$ cat src/rtl/sigmoid_pkg.sv
// Shared widths, latency and segment tables for the piecewise-linear sigmoid.
// Tables hold sigmoid at segment endpoints in unsigned Q1.15.
package sigmoid_pkg;
  localparam int X_W     = 16;
  localparam int Y_W     = 16;
  localparam int A_W     = 15;
  localparam int SEG_W   = 5;
  localparam int FRAC_W  = 10;
  localparam int D_W     = 13;
  localparam int PROD_W  = D_W + FRAC_W;
  localparam int LATENCY = 4;
  localparam int NSEG    = 32;

  localparam logic [X_W-1:0] X_MIN = 16'h8000;
  localparam logic [Y_W-1:0] Y_ONE = 16'h8000;
  localparam logic [PROD_W-1:0] RND = PROD_W'(1 << (FRAC_W - 1));

  // B[k] = round(sigmoid(k/4) * 32768)
  localparam logic [Y_W-1:0] B_TAB [NSEG] = '{
    16'd16384, 16'd18421, 16'd20397, 16'd22255,
    16'd23955, 16'd25471, 16'd26790, 16'd27917,
    16'd28862, 16'd29644, 16'd30282, 16'd30799,
    16'd31214, 16'd31545, 16'd31807, 16'd32015,
    16'd32179, 16'd32307, 16'd32408, 16'd32487,
    16'd32549, 16'd32597, 16'd32635, 16'd32664,
    16'd32687, 16'd32705, 16'd32719, 16'd32730,
    16'd32738, 16'd32745, 16'd32750, 16'd32754
  };

  // E[k] = round(sigmoid((k+1)/4) * 32768)
  localparam logic [Y_W-1:0] E_TAB [NSEG] = '{
    16'd18421, 16'd20397, 16'd22255, 16'd23955,
    16'd25471, 16'd26790, 16'd27917, 16'd28862,
    16'd29644, 16'd30282, 16'd30799, 16'd31214,
    16'd31545, 16'd31807, 16'd32015, 16'd32179,
    16'd32307, 16'd32408, 16'd32487, 16'd32549,
    16'd32597, 16'd32635, 16'd32664, 16'd32687,
    16'd32705, 16'd32719, 16'd32730, 16'd32738,
    16'd32745, 16'd32750, 16'd32754, 16'd32757
  };
endpackage

$ cat src/rtl/sigmoid_seg_lut.sv
// Segment lookup: base value and rise across one 0.25-wide segment.
// Purely combinational; the pipeline registers its outputs.
module sigmoid_seg_lut
  import sigmoid_pkg::*;
(
  input  logic [SEG_W-1:0] k_i,
  output logic [Y_W-1:0]   b_o,
  output logic [D_W-1:0]   d_o
);

  assign b_o = B_TAB[k_i];
  // Largest rise is the first segment (2037), well inside 13 bits.
  assign d_o = D_W'(E_TAB[k_i] - B_TAB[k_i]);

endmodule

$ cat src/rtl/sigmoid_pipelined.sv
// Four-stage free-running sigmoid: |x|, segment lookup, interpolate, mirror.
// Negative inputs use sigmoid(-x) = 1 - sigmoid(x).
module sigmoid_pipelined
  import sigmoid_pkg::*;
(
  input  logic           clk,
  input  logic           rst,
  input  logic           valid_in,
  input  logic [X_W-1:0] data_in,
  output logic           valid_out,
  output logic [Y_W-1:0] data_out
);

  logic [LATENCY-1:0] v_q;

  logic           s1_q, s2_q, s3_q, s4_q;
  logic [A_W-1:0] a1_q, a1_d;

  logic [FRAC_W-1:0] f2_q;
  logic [Y_W-1:0]    b2_q;
  logic [D_W-1:0]    d2_q;

  logic [Y_W-1:0] b3_q;
  logic [D_W-1:0] p3_q, p3_d;

  logic [Y_W-1:0] y4_q, y4_d;

  logic [Y_W-1:0] lut_b;
  logic [D_W-1:0] lut_d;

  // -0x8000 has no positive twin; clamp to the largest magnitude.
  always_comb begin
    a1_d = data_in[A_W-1:0];
    if (data_in == X_MIN)
      a1_d = '1;
    else if (data_in[X_W-1])
      a1_d = A_W'(-data_in);
  end

  sigmoid_seg_lut u_lut (
    .k_i (a1_q[A_W-1:FRAC_W]),
    .b_o (lut_b),
    .d_o (lut_d)
  );

  assign p3_d = D_W'((PROD_W'(d2_q) * PROD_W'(f2_q) + RND) >> FRAC_W);
  assign y4_d = b3_q + Y_W'(p3_q);

  always_ff @(posedge clk or posedge rst) begin
    if (rst) begin
      v_q  <= '0;
      s1_q <= 1'b0;
      a1_q <= '0;
      s2_q <= 1'b0;
      f2_q <= '0;
      b2_q <= '0;
      d2_q <= '0;
      s3_q <= 1'b0;
      b3_q <= '0;
      p3_q <= '0;
      s4_q <= 1'b0;
      y4_q <= '0;
    end else begin
      v_q  <= {v_q[LATENCY-2:0], valid_in};
      s1_q <= data_in[X_W-1];
      a1_q <= a1_d;
      s2_q <= s1_q;
      f2_q <= a1_q[FRAC_W-1:0];
      b2_q <= lut_b;
      d2_q <= lut_d;
      s3_q <= s2_q;
      b3_q <= b2_q;
      p3_q <= p3_d;
      s4_q <= s3_q;
      y4_q <= y4_d;
    end
  end

  assign valid_out = v_q[LATENCY-1];
  assign data_out  = s4_q ? (Y_ONE - y4_q) : y4_q;

endmodule

$ cat config.mk
export PLATFORM = ihp-sg13g2
export DESIGN_NAME = sigmoid_pipelined
export DESIGN_NICKNAME = d
export VERILOG_FILES = /design/src/rtl/sigmoid_pkg.sv /design/src/rtl/sigmoid_seg_lut.sv /design/src/rtl/sigmoid_pipelined.sv
export SDC_FILE = /design/constraint.sdc
export NUM_CORES = 1
export LEC_CHECK = 0
export BUFFER_PORTS_ARGS = -buffer_cell sg13g2_buf_2
export CORE_AREA = 20 20 187 273
export CTS_CLUSTER_SIZE = 7
export DETAILED_ROUTE_END_ITERATION = 12
export DIE_AREA = 0 0 207 293
export PLACE_DENSITY_LB_ADDON = 0.15
export SLEW_MARGIN = 10
export SYNTH_ARGS = -nofsm -noshare
export SYNTH_HDL_FRONTEND = slang
export SYNTH_SLANG_ARGS = --single-unit
$ cat constraint.sdc
create_clock -name clk -period 2.7 [get_ports clk]
set_clock_uncertainty 0.1 [all_clocks]
set_input_delay 0.27 -clock clk [delete_from_list [all_inputs] [get_ports clk]]
set_output_delay 0.27 -clock clk [all_outputs]
set_load 0.05 [all_outputs]
=== After elaboration in Yosys (flattened, before gate mapping) ===
Memories as Yosys holds them, arrays and structs flattened.
Cells that the tools add are included.

* Reductions and logical operators: 0
* Add/sub/neg operators: 5
* Equality and inequality tests: 1
* Div/mod/pow operators: 0
* Order comparisons: 1
* Mux-type cells: 7
* Bitwise operators: 1
* Shift operators: 0
* $mul: 1

{| class="wikitable"
|+ Operators by type and width
! operator !! number
|-
| $mux W16 || 3
|-
| $mux W15 || 2
|-
| $mux W13 || 2
|-
| $add A23 B10 Y23 const B || 1
|-
| $mul A13 B10 Y23 || 1
|-
| $add A16 B13 Y16 || 1
|-
| $eq A16 B16 Y1 const B || 1
|-
| $sub A16 B16 Y16 const A || 1
|-
| $neg A15 Y15 || 1
|-
| $sub A13 B13 Y13 || 1
|-
| $ge A6 B6 Y1 const B || 1
|-
| $not A5 Y6 || 1
|}

* Output and inout bits: 17
* Bits of input ports: 19
* Bits in registers: 107
* Memories kept: 2
* Logic and storage cells: 30
* Memory bits (read-only): 1024
* Latch bits: 0
* Bits in writable memories: 0

{| class="wikitable"
|+ Memory list
! name !! words !! width !! rd ports !! clocked after memory_dff !! wr ports !! RTL line !! RTL
|-
| (no name shown) || 32 || 16 || 1 || 0 || 0 || sigmoid_seg_lut.sv:13 || <nowiki>assign d_o = D_W'(E_TAB[k_i] - B_TAB[k_i]);</nowiki>
|-
| (no name shown) || 32 || 16 || 1 || 0 || 0 || sigmoid_seg_lut.sv:11 || <nowiki>assign b_o = B_TAB[k_i];</nowiki>
|}

=== Logic depth before layout (Yosys ltp) ===
Gate-level depths: netlist (run 1).

* Depth in word-level cells: 5
* Gate-level depth with buffers: 23
* Gate-level depth less buffers: 19

=== Modules after synthesis ===
Synthesis (run 1) repeated with hierarchy kept, for this count alone.

* Cells, all modules: 1446
* Area, all modules: 19309.0 um^2

{| class="wikitable"
|+ Modules (own cells, without submodules)
! module !! sequential area each (um^2) !! area each (um^2) !! times used !! cells each
|-
| sigmoid_pipelined || 5241.8 || 17397.1 || 1 || 1264
|-
| sigmoid_seg_lut || 0.0 || 1912.0 || 1 || 182
|}

=== Worst setup path before layout (run 1) ===
OpenSTA, ideal clock, no wires.

* Kind: register to register
* Start point: register d2_q[4]
* End point: register p3_q[8]
* Arrival time: 2.649 ns
* Required time: 2.462 ns
* Library setup time: 0.138 ns
* Cell stages (with the launch flop): 21
* Path slack: -0.187 ns
* Clock period less this slack: 2.887 ns
* Path buffers: 2
* Path through: dfrbpq_1 -> buf_16 -> a22oi_1 -> o21ai_1 -> xor2_1 -> xnor2_1 -> or3_1 -> buf_2 -> a221oi_1 -> nor4_1 -> xnor2_1 -> xnor2_1 -> nand2_1 -> nand4_1 -> nand3_1 -> a21oi_2 -> nor3_2 -> nor3_1 -> nor3_2 -> o21ai_1 -> a221oi_1

* Cells in the longest elaborated chain, start to end: 2

{| class="wikitable"
|+ Ends and longest elaborated chain
! element !! RTL line !! RTL
|-
| start: declaration || sigmoid_pipelined.sv:21 || <nowiki>logic [D_W-1:0] d2_q;</nowiki>
|-
| start signal: assignment || sigmoid_pipelined.sv:70 || <nowiki>d2_q <= lut_d;</nowiki>
|-
| $mul A13 B10 Y23 || sigmoid_pipelined.sv:46 || <nowiki>assign p3_d = D_W'((PROD_W'(d2_q) * PROD_W'(f2_q) + RND) >> FRAC_W);</nowiki>
|-
| $add A23 B10 Y23 || sigmoid_pipelined.sv:46 ||
|-
| named net p3_d[8] || sigmoid_pipelined.sv:24 || <nowiki>logic [D_W-1:0] p3_q, p3_d;</nowiki>
|-
| end signal: assignment || sigmoid_pipelined.sv:73 || <nowiki>p3_q <= p3_d;</nowiki>
|-
| end: declaration || sigmoid_pipelined.sv:24 ||
|}

The timed path passes the listed nets, and every way through them passes these cells.

=== Worst setup path in the final report (run 1) ===
* Start point: register d2_q[5]
* End point: register p3_q[9]

Same word-level chain as after synthesis.

==> impl_metrics.json, run 1 <==
{
  "drv_cap": 0,
  "syn_inst": 1247,
  "hpwl_um": 26300,
  "wl_metal3_um": 11900,
  "grt_pass1_wl_um": 51500,
  "place_ws_ps": -575,
  "r2r_end": "p3_q[9]",
  "reg2reg_depth": 26,
  "worst-r2r-setup-slack_ps": -450,
  "drt_iter0_drc": 531,
  "whs_path_depth": 2,
  "fin_cells": 1655,
  "syn_avg_cell_area_um2": 13.2,
  "status": "finished, violations left",
  "ys.flop_type": "dfrbpq_1",
  "nWellTaps": 0,
  "tightestPinTransition_ps": 294,
  "drc": 0,
  "layout_commonest_cell": "buf_1",
  "p_leak_nw": 1410,
  "maxSlewHeadroom_pct": 88.3,
  "grt_usage_pct": 7.08,
  "syn2layout_area_growth_pct": 24.0,
  "cp_data_required_time_ps": 2780,
  "top_layer_used": "Metal4",
  "wl_metal2_um": 19200,
  "cts_buffers": 17,
  "ys_types": 35,
  "start_util_pct": 39.7,
  "synth.mux.area_fraction_pct": 0.549,
  "layout-drive-gt1-share_pct": 11.2,
  "drv_fanout": 1,
  "cts_tree": "built",
  "clockBufferDepth": 2,
  "die_w_um": 207,
  "synth_compound_area_share_pct": 17.8,
  "p_total_mw": 9.30,
  "die_y_um": 293,
  "grt_max_degree": 17,
  "hold_class": "primary input to register",
  "finalCritPeriodShare_pct": 117,
  "vdd_drop_max_uv": 15700,
  "final_cell_mix": "buf_1, nand2_1, xnor2_1",
  "endpoint_kind": "register",
  "synthSimpleGateAreaFrac_pct": 26.2,
  "violations": "max-fanout violations, negative setup slack",
  "dp_cells": 1568,
  "io_pins": 36,
  "cts-root-buf": "buf_8",
  "synth_comb_area_leader": "simple AND/OR/NAND/NOR gates",
  "holdWs_ps": 33.1,
  "antenna_found_initial": 0,
  "htreeDepth": 4,
  "power_density_nw_per_um2": 454,
  "die_area_um2": 60700,
  "port_buffers": 35,
  "whs_endpoint": "a1_q[13]",
  "core_um2": 41600,
  "vias": 9374,
  "num_rows": 66,
  "nNetsFinal": 1667,
  "drv_slew": 0,
  "layout_setup_ws_ps": -446,
  "min_from": "data_in[13]",
  "routed_wl_um": 32500,
  "yosysWarnings": 1,
  "wl_per_cell_um": 19.6,
  "viasPerCell": 5.66,
  "grt_pass1_vias": 8759,
  "min_period_ps": 3150,
  "ys_seq_area_share_pct": 30.6,
  "max_freq_mhz": 318,
  "r2r-start": "d2_q[5]",
  "cp-start-kind": "register",
  "cts.sinks": 103,
  "insertedDiodeCount": 0,
  "cp_max_fo": 5,
  "detail-route-antenna-nets": 0,
  "setup_viol": 8,
  "critical_path_class": "register to register",
  "synth.cell_area_um2": 16500,
  "drt_pass1_iterations": 5,
  "critical_path_arrival_ps": 3230,
  "dr_wl_metal4_um": 1400,
  "rsz0062_at_grt": "yes",
  "overflow": 0,
  "path_clk_slew_ps": 30,
  "insertion_delay_ps": 300,
  "ys_ff_latch": 103,
  "synth_xor_area_share_pct": 17.8,
  "gp_congestion": 0.485,
  "hold_viol": 0
}
## cells by family (layout without fill, tap and decap cells)
kind of cell | after synthesis | after routing
simple gates | 522 | 522
compound gates | 293 | 293
xor+xnor | 202 | 202
buf+inv | 120 | 527
flops | 103 | 103
mux | 5 | 5
other cells | 2 | 3
## area by class of cell
class                   count  area (µm²)
tie cells                   3        21.8
multi-input cells        1022       10500
flip-flops and latches    103        5070
repair buffers            459        3820
clock buffers              17         749
clock inverters             9        49.0
inverters                  42         229
fillers                  2584       21100
## what timing repair did
action / CTS / global route
pin swaps: 68 / 80
endpoints found under the setup margin: 11 / 16
endpoints found under the hold margin: 1 / 0
hold buffers: 1 / 0
cloned: 0 / 0
setup buffers: 33 / 29
gates resized for setup: 61 / 56
## where the power goes
part | total [mW] | switching, mW | internal [mW]
Clock | 1.35 | 0.449 | 0.897
Combinational | 5.25 | 2.80 | 2.45
Sequential | 2.70 | 0.174 | 2.53
Total | 9.30 | 3.42 | 5.87
## synth_stat cells, drive strengths merged, types with 28 or more instances
library cell,n,share of area [%]
a21o,28,2.2
a21oi,66,3.7
a22oi,46,3.0
and2,29,1.6
buf,78,5.7
dfrbpq,103,31
inv,42,1.4
nand2,211,9.3
nor2,104,4.6
nor3,34,2.0
o21ai,136,7.5
or2,33,1.8
xnor2,140,12
xor2,62,5.4
## critical path: stages, from the launching register on
cell and delay (ps):
dfrbpq_2 230, nand2_2 60, xor2_1 140, xnor2_1 220
buf_2 150, buf_8 70, nor3_2 30, a221oi_1 110
xnor2_1 130, xnor2_1 130, buf_4 110, buf_1 70
nor3_2 80, a21oi_2 50, buf_1 80, o21ai_1 70
nand4_1 160, buf_2 120, nand2_2 40, buf_1 80
and4_1 180, a22oi_1 100, nor3_2 180, o21ai_1 110
buf_2 110, nor2b_1 60, o21ai_1 60
## registers in the layout, indices dropped and copies added, names as in the netlist, 4 cells and up
name	cells
a1_q	15
b2_q	15
b3_q	15
d2_q	11
f2_q	10
p3_q	13
v_q	4
y4_q	16
## how the worst max path moves through the flow
stage	start	end	slack [ps]	depth (start not counted)
2_1_floorplan	d2_q[4]	p3_q[8]	-160	21
3_3_place_gp	d2_q[5]	p3_q[8]	-500	21
3_5_place_dp	d2_q[5]	p3_q[8]	-580	22
4_1_cts	d2_q[5]	p3_q[8]	-410	21
5_1_grt	d2_q[4]	p3_q[9]	-690	24
6_report	d2_q[5]	p3_q[9]	-450	26
## metal layers
layer / global-route usage, % / vias to the layer above
Metal2: 19.9 / 4107
Metal3: 9.44 / 208
Metal4: 0.110 / 0
Metal1: - / 5059
Metal5: 0 / -
## through the flow
step           area (µm²)  setup TNS, ps  utilization (%)
5_1_grt             20500          -4020             49.3
2_1_floorplan       16500           -479                -
4_1_cts             20000          -1950             48.1
6_report            20500          -2050             49.3
3_3_place_gp        18600          -2820             44.8
3_5_place_dp        18600          -3350             44.8
No activity file was read; power rests on OpenSTA's default activity.
==> run 2: changes to the inputs <==
- ABC_AREA: unset -> 1
- CELL_PAD_IN_SITES_DETAIL_PLACEMENT: unset -> 1
- CELL_PAD_IN_SITES_GLOBAL_PLACEMENT: unset -> 1
- CORE_AREA: 20 20 187 273 -> 20 20 183 267
- DIE_AREA: 0 0 207 293 -> 0 0 203 287
==> run 2 against run 1 <==
The flow still finishes with violations (max-fanout violations, negative setup slack). Flip-flop and latch count unchanged. Synthesized area down 4.9%. Via count down 10%. Synthesized cell count up 0.72%. Fmax up 9.3%. Critical path type unchanged.
==> impl_metrics.json, run 2 <==
{
  "min_period_ps": 2880,
  "vias": 8417,
  "drt_iter0_drc": 353,
  "maxSlewHeadroom_pct": 89.1,
  "drc": 0,
  "layout_commonest_cell": "buf_1",
  "status": "finished, violations left",
  "drt_pass1_iterations": 4,
  "ys.flop_type": "dfrbpq_1",
  "port_buffers": 35,
  "hold_class": "primary input to register",
  "critPathMaxStageDelay_ps": 220,
  "final_cell_mix": "buf_1, nand2_1, inv_1",
  "syn_inst": 1256,
  "grt_max_degree": 17,
  "yosys.area.top_type": "dfrbpq_1",
  "r2r_end": "p3_q[8]",
  "start_util_pct": 39.9,
  "r2r-start": "d2_q[2]",
  "ys_ff_latch": 103,
  "routed_wl_um": 33200,
  "die_area_um2": 58300,
  "htreeDepth": 4,
  "finalCritPeriodShare_pct": 107,
  "drv_slew": 0,
  "core_um2": 39400,
  "endpoint_kind": "register",
  "syn_avg_cell_area_um2": 12.5,
  "die_w_um": 203,
  "max_freq_mhz": 347,
  "critical_path_arrival_ps": 2960,
  "wl_per_cell_um": 20.5,
  "clockBufferDepth": 2,
  "drv_cap": 0,
  "hpwl_um": 27500,
  "yosysMostFrequentCell": "nand2_1",
  "io_pins": 36,
  "cp_data_required_time_ps": 2780,
  "cts_tree": "built",
  "grt_pass1_vias": 8391,
  "cts-root-buf": "buf_8",
  "path_clk_slew_ps": 30,
  "synth.cell_area_um2": 15700,
  "insertedDiodeCount": 0,
  "tightestPinTransition_ps": 272,
  "nWellTaps": 0,
  "hold_viol": 0,
  "worst-r2r-setup-slack_ps": -180,
  "overflow": 0,
  "regMostFlops": "y4_q",
  "nNetsFinal": 1627,
  "num_rows": 64,
  "synth_area_leaders": "dfrbpq_1, nand2_1, xnor2_1",
  "grt_usage_pct": 7.73,
  "cp-start-kind": "register",
  "cp_max_fo": 4,
  "min_from": "data_in[14]",
  "critical_path_class": "register to register",
  "synthTopCellsByCount": "nand2_1, inv_1, nor2_1, xnor2_1, dfrbpq_1",
  "gp_congestion": 0.513,
  "largest_register_ffs": 16,
  "reg2reg_depth": 34,
  "cts_buffers": 17,
  "whs_endpoint": "a1_q[14]",
  "rsz0062_at_grt": "yes",
  "ys_seq_area_share_pct": 32.1,
  "layout-drive-gt1-share_pct": 11.9,
  "die_y_um": 287,
  "yosysWarnings": 1,
  "detail-route-antenna-nets": 0,
  "drv_fanout": 1,
  "antenna_found_initial": 1,
  "holdWs_ps": 52.0,
  "violations": "max-fanout violations, negative setup slack",
  "viasPerCell": 5.21,
  "ys_types": 32,
  "crit_path_frequent_cell": "nand2_2",
  "cts.sinks": 103,
  "synth_top_area_share_pct": 32.1,
  "syn2layout_area_growth_pct": 22.0,
  "grt_pass1_wl_um": 53300,
  "whs_path_depth": 3,
  "setup_viol": 5,
  "layout_setup_ws_ps": -179,
  "cp_slowest_cell": "dfrbpq_2",
  "insertion_delay_ps": 310
}
[run 2: worst max path at each step]
stage | start | to | cells after the start
after floorplan | f2_q[8] | p3_q[8] | 24
after global placement | f2_q[2] | p3_q[8] | 24
after detailed placement | f2_q[2] | p3_q[10] | 27
after CTS | f2_q[3] | p3_q[8] | 26
after global routing | d2_q[2] | p3_q[8] | 26
final | d2_q[2] | p3_q[8] | 34
[run 2: repair_timing]
item / in CTS / in global routing
endpoints found under the setup margin: 7 / 15
hold buffers: 3 / 0
gates resized for setup: 57 / 36
setup buffers: 53 / 28
pin swaps: 51 / 54
hold endpoints to repair: 3 / 0
[run 2: cells by family (layout without fill, tap and decap cells)]
| family | after synthesis | after routing | share of synthesized area (%) |
|---|---|---|---|
| other | 2 | 3 | 0.0924 |
| and+or+nand+nor | 631 | 631 | 32.1 |
| DFF | 103 | 103 | 32.1 |
| xor gates and xnor gates | 198 | 198 | 18.3 |
| buffers and inverters | 178 | 536 | 8.57 |
| AOI/OAI and AO/OA | 144 | 144 | 8.82 |
[run 2: layer usage]
metal   global-route usage [%]  wire (µm)
Metal2                    23.6      21100
Metal3                    8.99      10700
Metal4                   0.176       1390
Metal5                       0          0
[run 2: worst max-delay path: cells and delay by family (launching register included)]
kind                   cells  cell delay [ps]
AND/OR/NAND/NOR           26             1750
buffers and inverters      5              320
AO/OA/AOI/OAI              2              240
flip-flops                 1              220
XOR/XNOR                   1              120
[run 2: stage by stage]
step / setup slack, ps / utilization (%) / instances / setup TNS, ps / cell area [µm²]
floorplan: 61.1 / - / 1257 / 0 / 15700
global placement: -239 / 44.3 / 1513 / -1000 / 17400
detailed placement: -339 / 44.3 / 1513 / -1550 / 17400
CTS: -178 / 47.9 / 1591 / -737 / 18900
global route: -470 / 48.7 / 1615 / -2850 / 19200
finish: -179 / 48.7 / 1615 / -800 / 19200
[run 2: final cells by class]
type / count / area [µm²]
tie: 3 / 21.8
multi-input combinational: 973 / 9530
fill: 3010 / 20200
clock inverter: 9 / 49.0
clock buffer: 17 / 749
sequential: 103 / 5070
timing repair buffer: 369 / 2970
inverter: 141 / 780
Power of run 2 is left out: the tool's default activity adds up to more than one toggle a clock period on the data nets, which glitch-free logic cannot reach.
==> run 3: changes to the inputs <==
==> constraint.sdc (replaced) <==
create_clock -name clk -period 2.7 [get_ports clk]
set_clock_uncertainty 0.1 [all_clocks]
set_input_delay 0.27 -clock clk [delete_from_list [all_inputs] [get_ports clk]]
set_output_delay 0.27 -clock clk [all_outputs]
set_load 0.01 [all_outputs]
==> run 3 against run 2 <==
The run still ends with max-fanout violations, negative setup slack unresolved. Global-route usage unchanged. Non-clock buffer count fell by 6. Register-to-register slack about the same. Core utilization decreased by 0.18 points. Flip-flop and latch count did not move. Sequential share of layout area increased by 0.098 points. Worst hold slack improved by 1.3 ps. Routed wire length fell by 0.29%. Count of clock-buffer cells in the layout did not move. Setup slack got worse by 0.68 ps. Largest cell class unchanged.
==> impl_metrics.json, run 3 (synthesized netlist as in run 2, its figures left out) <==
{
  "layout_commonest_cell": "buf_1",
  "status": "finished, violations left",
  "start_util_pct": 39.9,
  "die_y_um": 287,
  "die_area_um2": 58300,
  "vias": 8425,
  "gp_congestion": 0.513,
  "fin_cells": 1609,
  "die_w_um": 203,
  "num_rows": 64,
  "hold_class": "primary input to register",
  "path_buf_inv": 5,
  "clockBufferDepth": 2,
  "min_period_ps": 2880,
  "grt_max_degree": 17,
  "dp_cells": 1513,
  "nNetsFinal": 1621,
  "drt_iter0_drc": 359,
  "crit_path_frequent_cell": "nand2_2",
  "io_pins": 36,
  "tightestPinTransition_ps": 274,
  "cts_tree": "built",
  "cp_max_fo": 4,
  "utilization_pct": 48.5,
  "rsz0062_at_grt": "yes",
  "insertion_delay_ps": 310,
  "maxSlewHeadroom_pct": 89.1,
  "layout-drive-gt1-share_pct": 11.6,
  "htreeDepth": 4,
  "detail-route-antenna-nets": 0,
  "drv_fanout": 1,
  "setup_viol": 5,
  "port_buffers": 35,
  "antenna_found_initial": 1,
  "critical_path_class": "register to register",
  "regMostFlops": "y4_q",
  "overflow": 0,
  "wl_per_cell_um": 20.6,
  "layout_setup_ws_ps": -179,
  "drv_slew": 0,
  "grt_pass1_wl_um": 53300,
  "finalCritPeriodShare_pct": 107,
  "violations": "max-fanout violations, negative setup slack",
  "drt_pass1_iterations": 4,
  "hpwl_um": 27500,
  "drv_cap": 0,
  "cts-root-buf": "buf_8",
  "largest_register_ffs": 16,
  "cp-start-kind": "register",
  "viasPerCell": 5.24,
  "cts_buffers": 17,
  "critPathMaxStageDelay_ps": 220,
  "critical_path.top_delay_family": "simple AND/OR/NAND/NOR gates",
  "place_ws_ps": -339,
  "grt_pass1_vias": 8391,
  "nWellTaps": 0,
  "routed_wl_um": 33100,
  "drc": 0,
  "core_um2": 39400,
  "critical_path_arrival_ps": 2960,
  "final_cell_mix": "buf_1, nand2_1, inv_1",
  "endpoint_kind": "register",
  "max_freq_mhz": 347,
  "cp_slowest_cell": "dfrbpq_2",
  "path_clk_slew_ps": 30,
  "cts.sinks": 103,
  "hold_viol": 0,
  "cp_data_required_time_ps": 2780,
  "grt_usage_pct": 7.73,
  "insertedDiodeCount": 0,
  "syn2layout_area_growth_pct": 21.6
}
==> run 3: changes by cell type in the layout (fill, tap and decap cells not counted), sizes merged <==
cell  previous run  this run
buf            383       377
==> run 3: worst paths after layout <==
| check | end | slack [ps] | cells after the start | startpoint |
|---|---|---|---|---|
| worst max-delay path | p3_q[8] | -180 | 34 | d2_q[2] |
| worst min register to register | f2_q[6] | 90 | 0 | a1_q[6] |
| min in group asynchronous | p3_q[12] | 140 | 2 | rst |
| worst min-delay path | a1_q[14] | 50 | 3 | data_in[14] |
| max in group asynchronous | f2_q[5] | 1660 | 5 | rst |
| worst max register to register | p3_q[8] | -180 | 34 | d2_q[2] |
==> run 3: area by class of cell <==
class | count | area (µm²)
clock buffers | 17 | 749
inverters | 141 | 775
repair buffers | 363 | 2910
fillers | 3005 | 20300
clock inverters | 9 | 49.0
tie cells | 3 | 21.8
flip-flops and latches | 103 | 5070
multi-input cells | 973 | 9520
==> run 3: stage by stage <==
stage                     setup TNS (ps)  area [µm²]  hold slack, ps
final                               -817       19100            53.3
after global routing               -2850       19100            38.8
after CTS                           -737       18900            15.0
after detailed placement           -1550       17400            84.8
after global placement             -1000       17400            83.6
after floorplan                        0       15700            83.6
==> run 3: timing repair <==
action | 4_1_cts | 5_1_grt
endpoints found under the setup margin | 7 | 14
pin swaps | 51 | 46
hold buffers | 3 | 0
resized for setup | 57 | 29
hold endpoints to repair | 3 | 0
setup buffers | 53 | 22
==> run 3: worst register-to-register path: cells and delay by family, from the launching register on <==
| family | cells | stage delay, ps |
|---|---|---|
| simple gates | 26 | 1750 |
| buf+inv | 5 | 320 |
| compound gates | 2 | 240 |
| flops | 1 | 220 |
| xor+xnor | 1 | 120 |
==> run 3: per-layer routing <==
layer / routed length [µm] / vias to the layer above / global-route usage [%]
Metal4: 1310 / 0 / 0.176
Metal1: - / 4680 / -
Metal5: 0 / - / 0
Metal3: 10700 / 162 / 8.99
Metal2: 21100 / 3583 / 23.6
Power of run 3 is left out for the same reason.
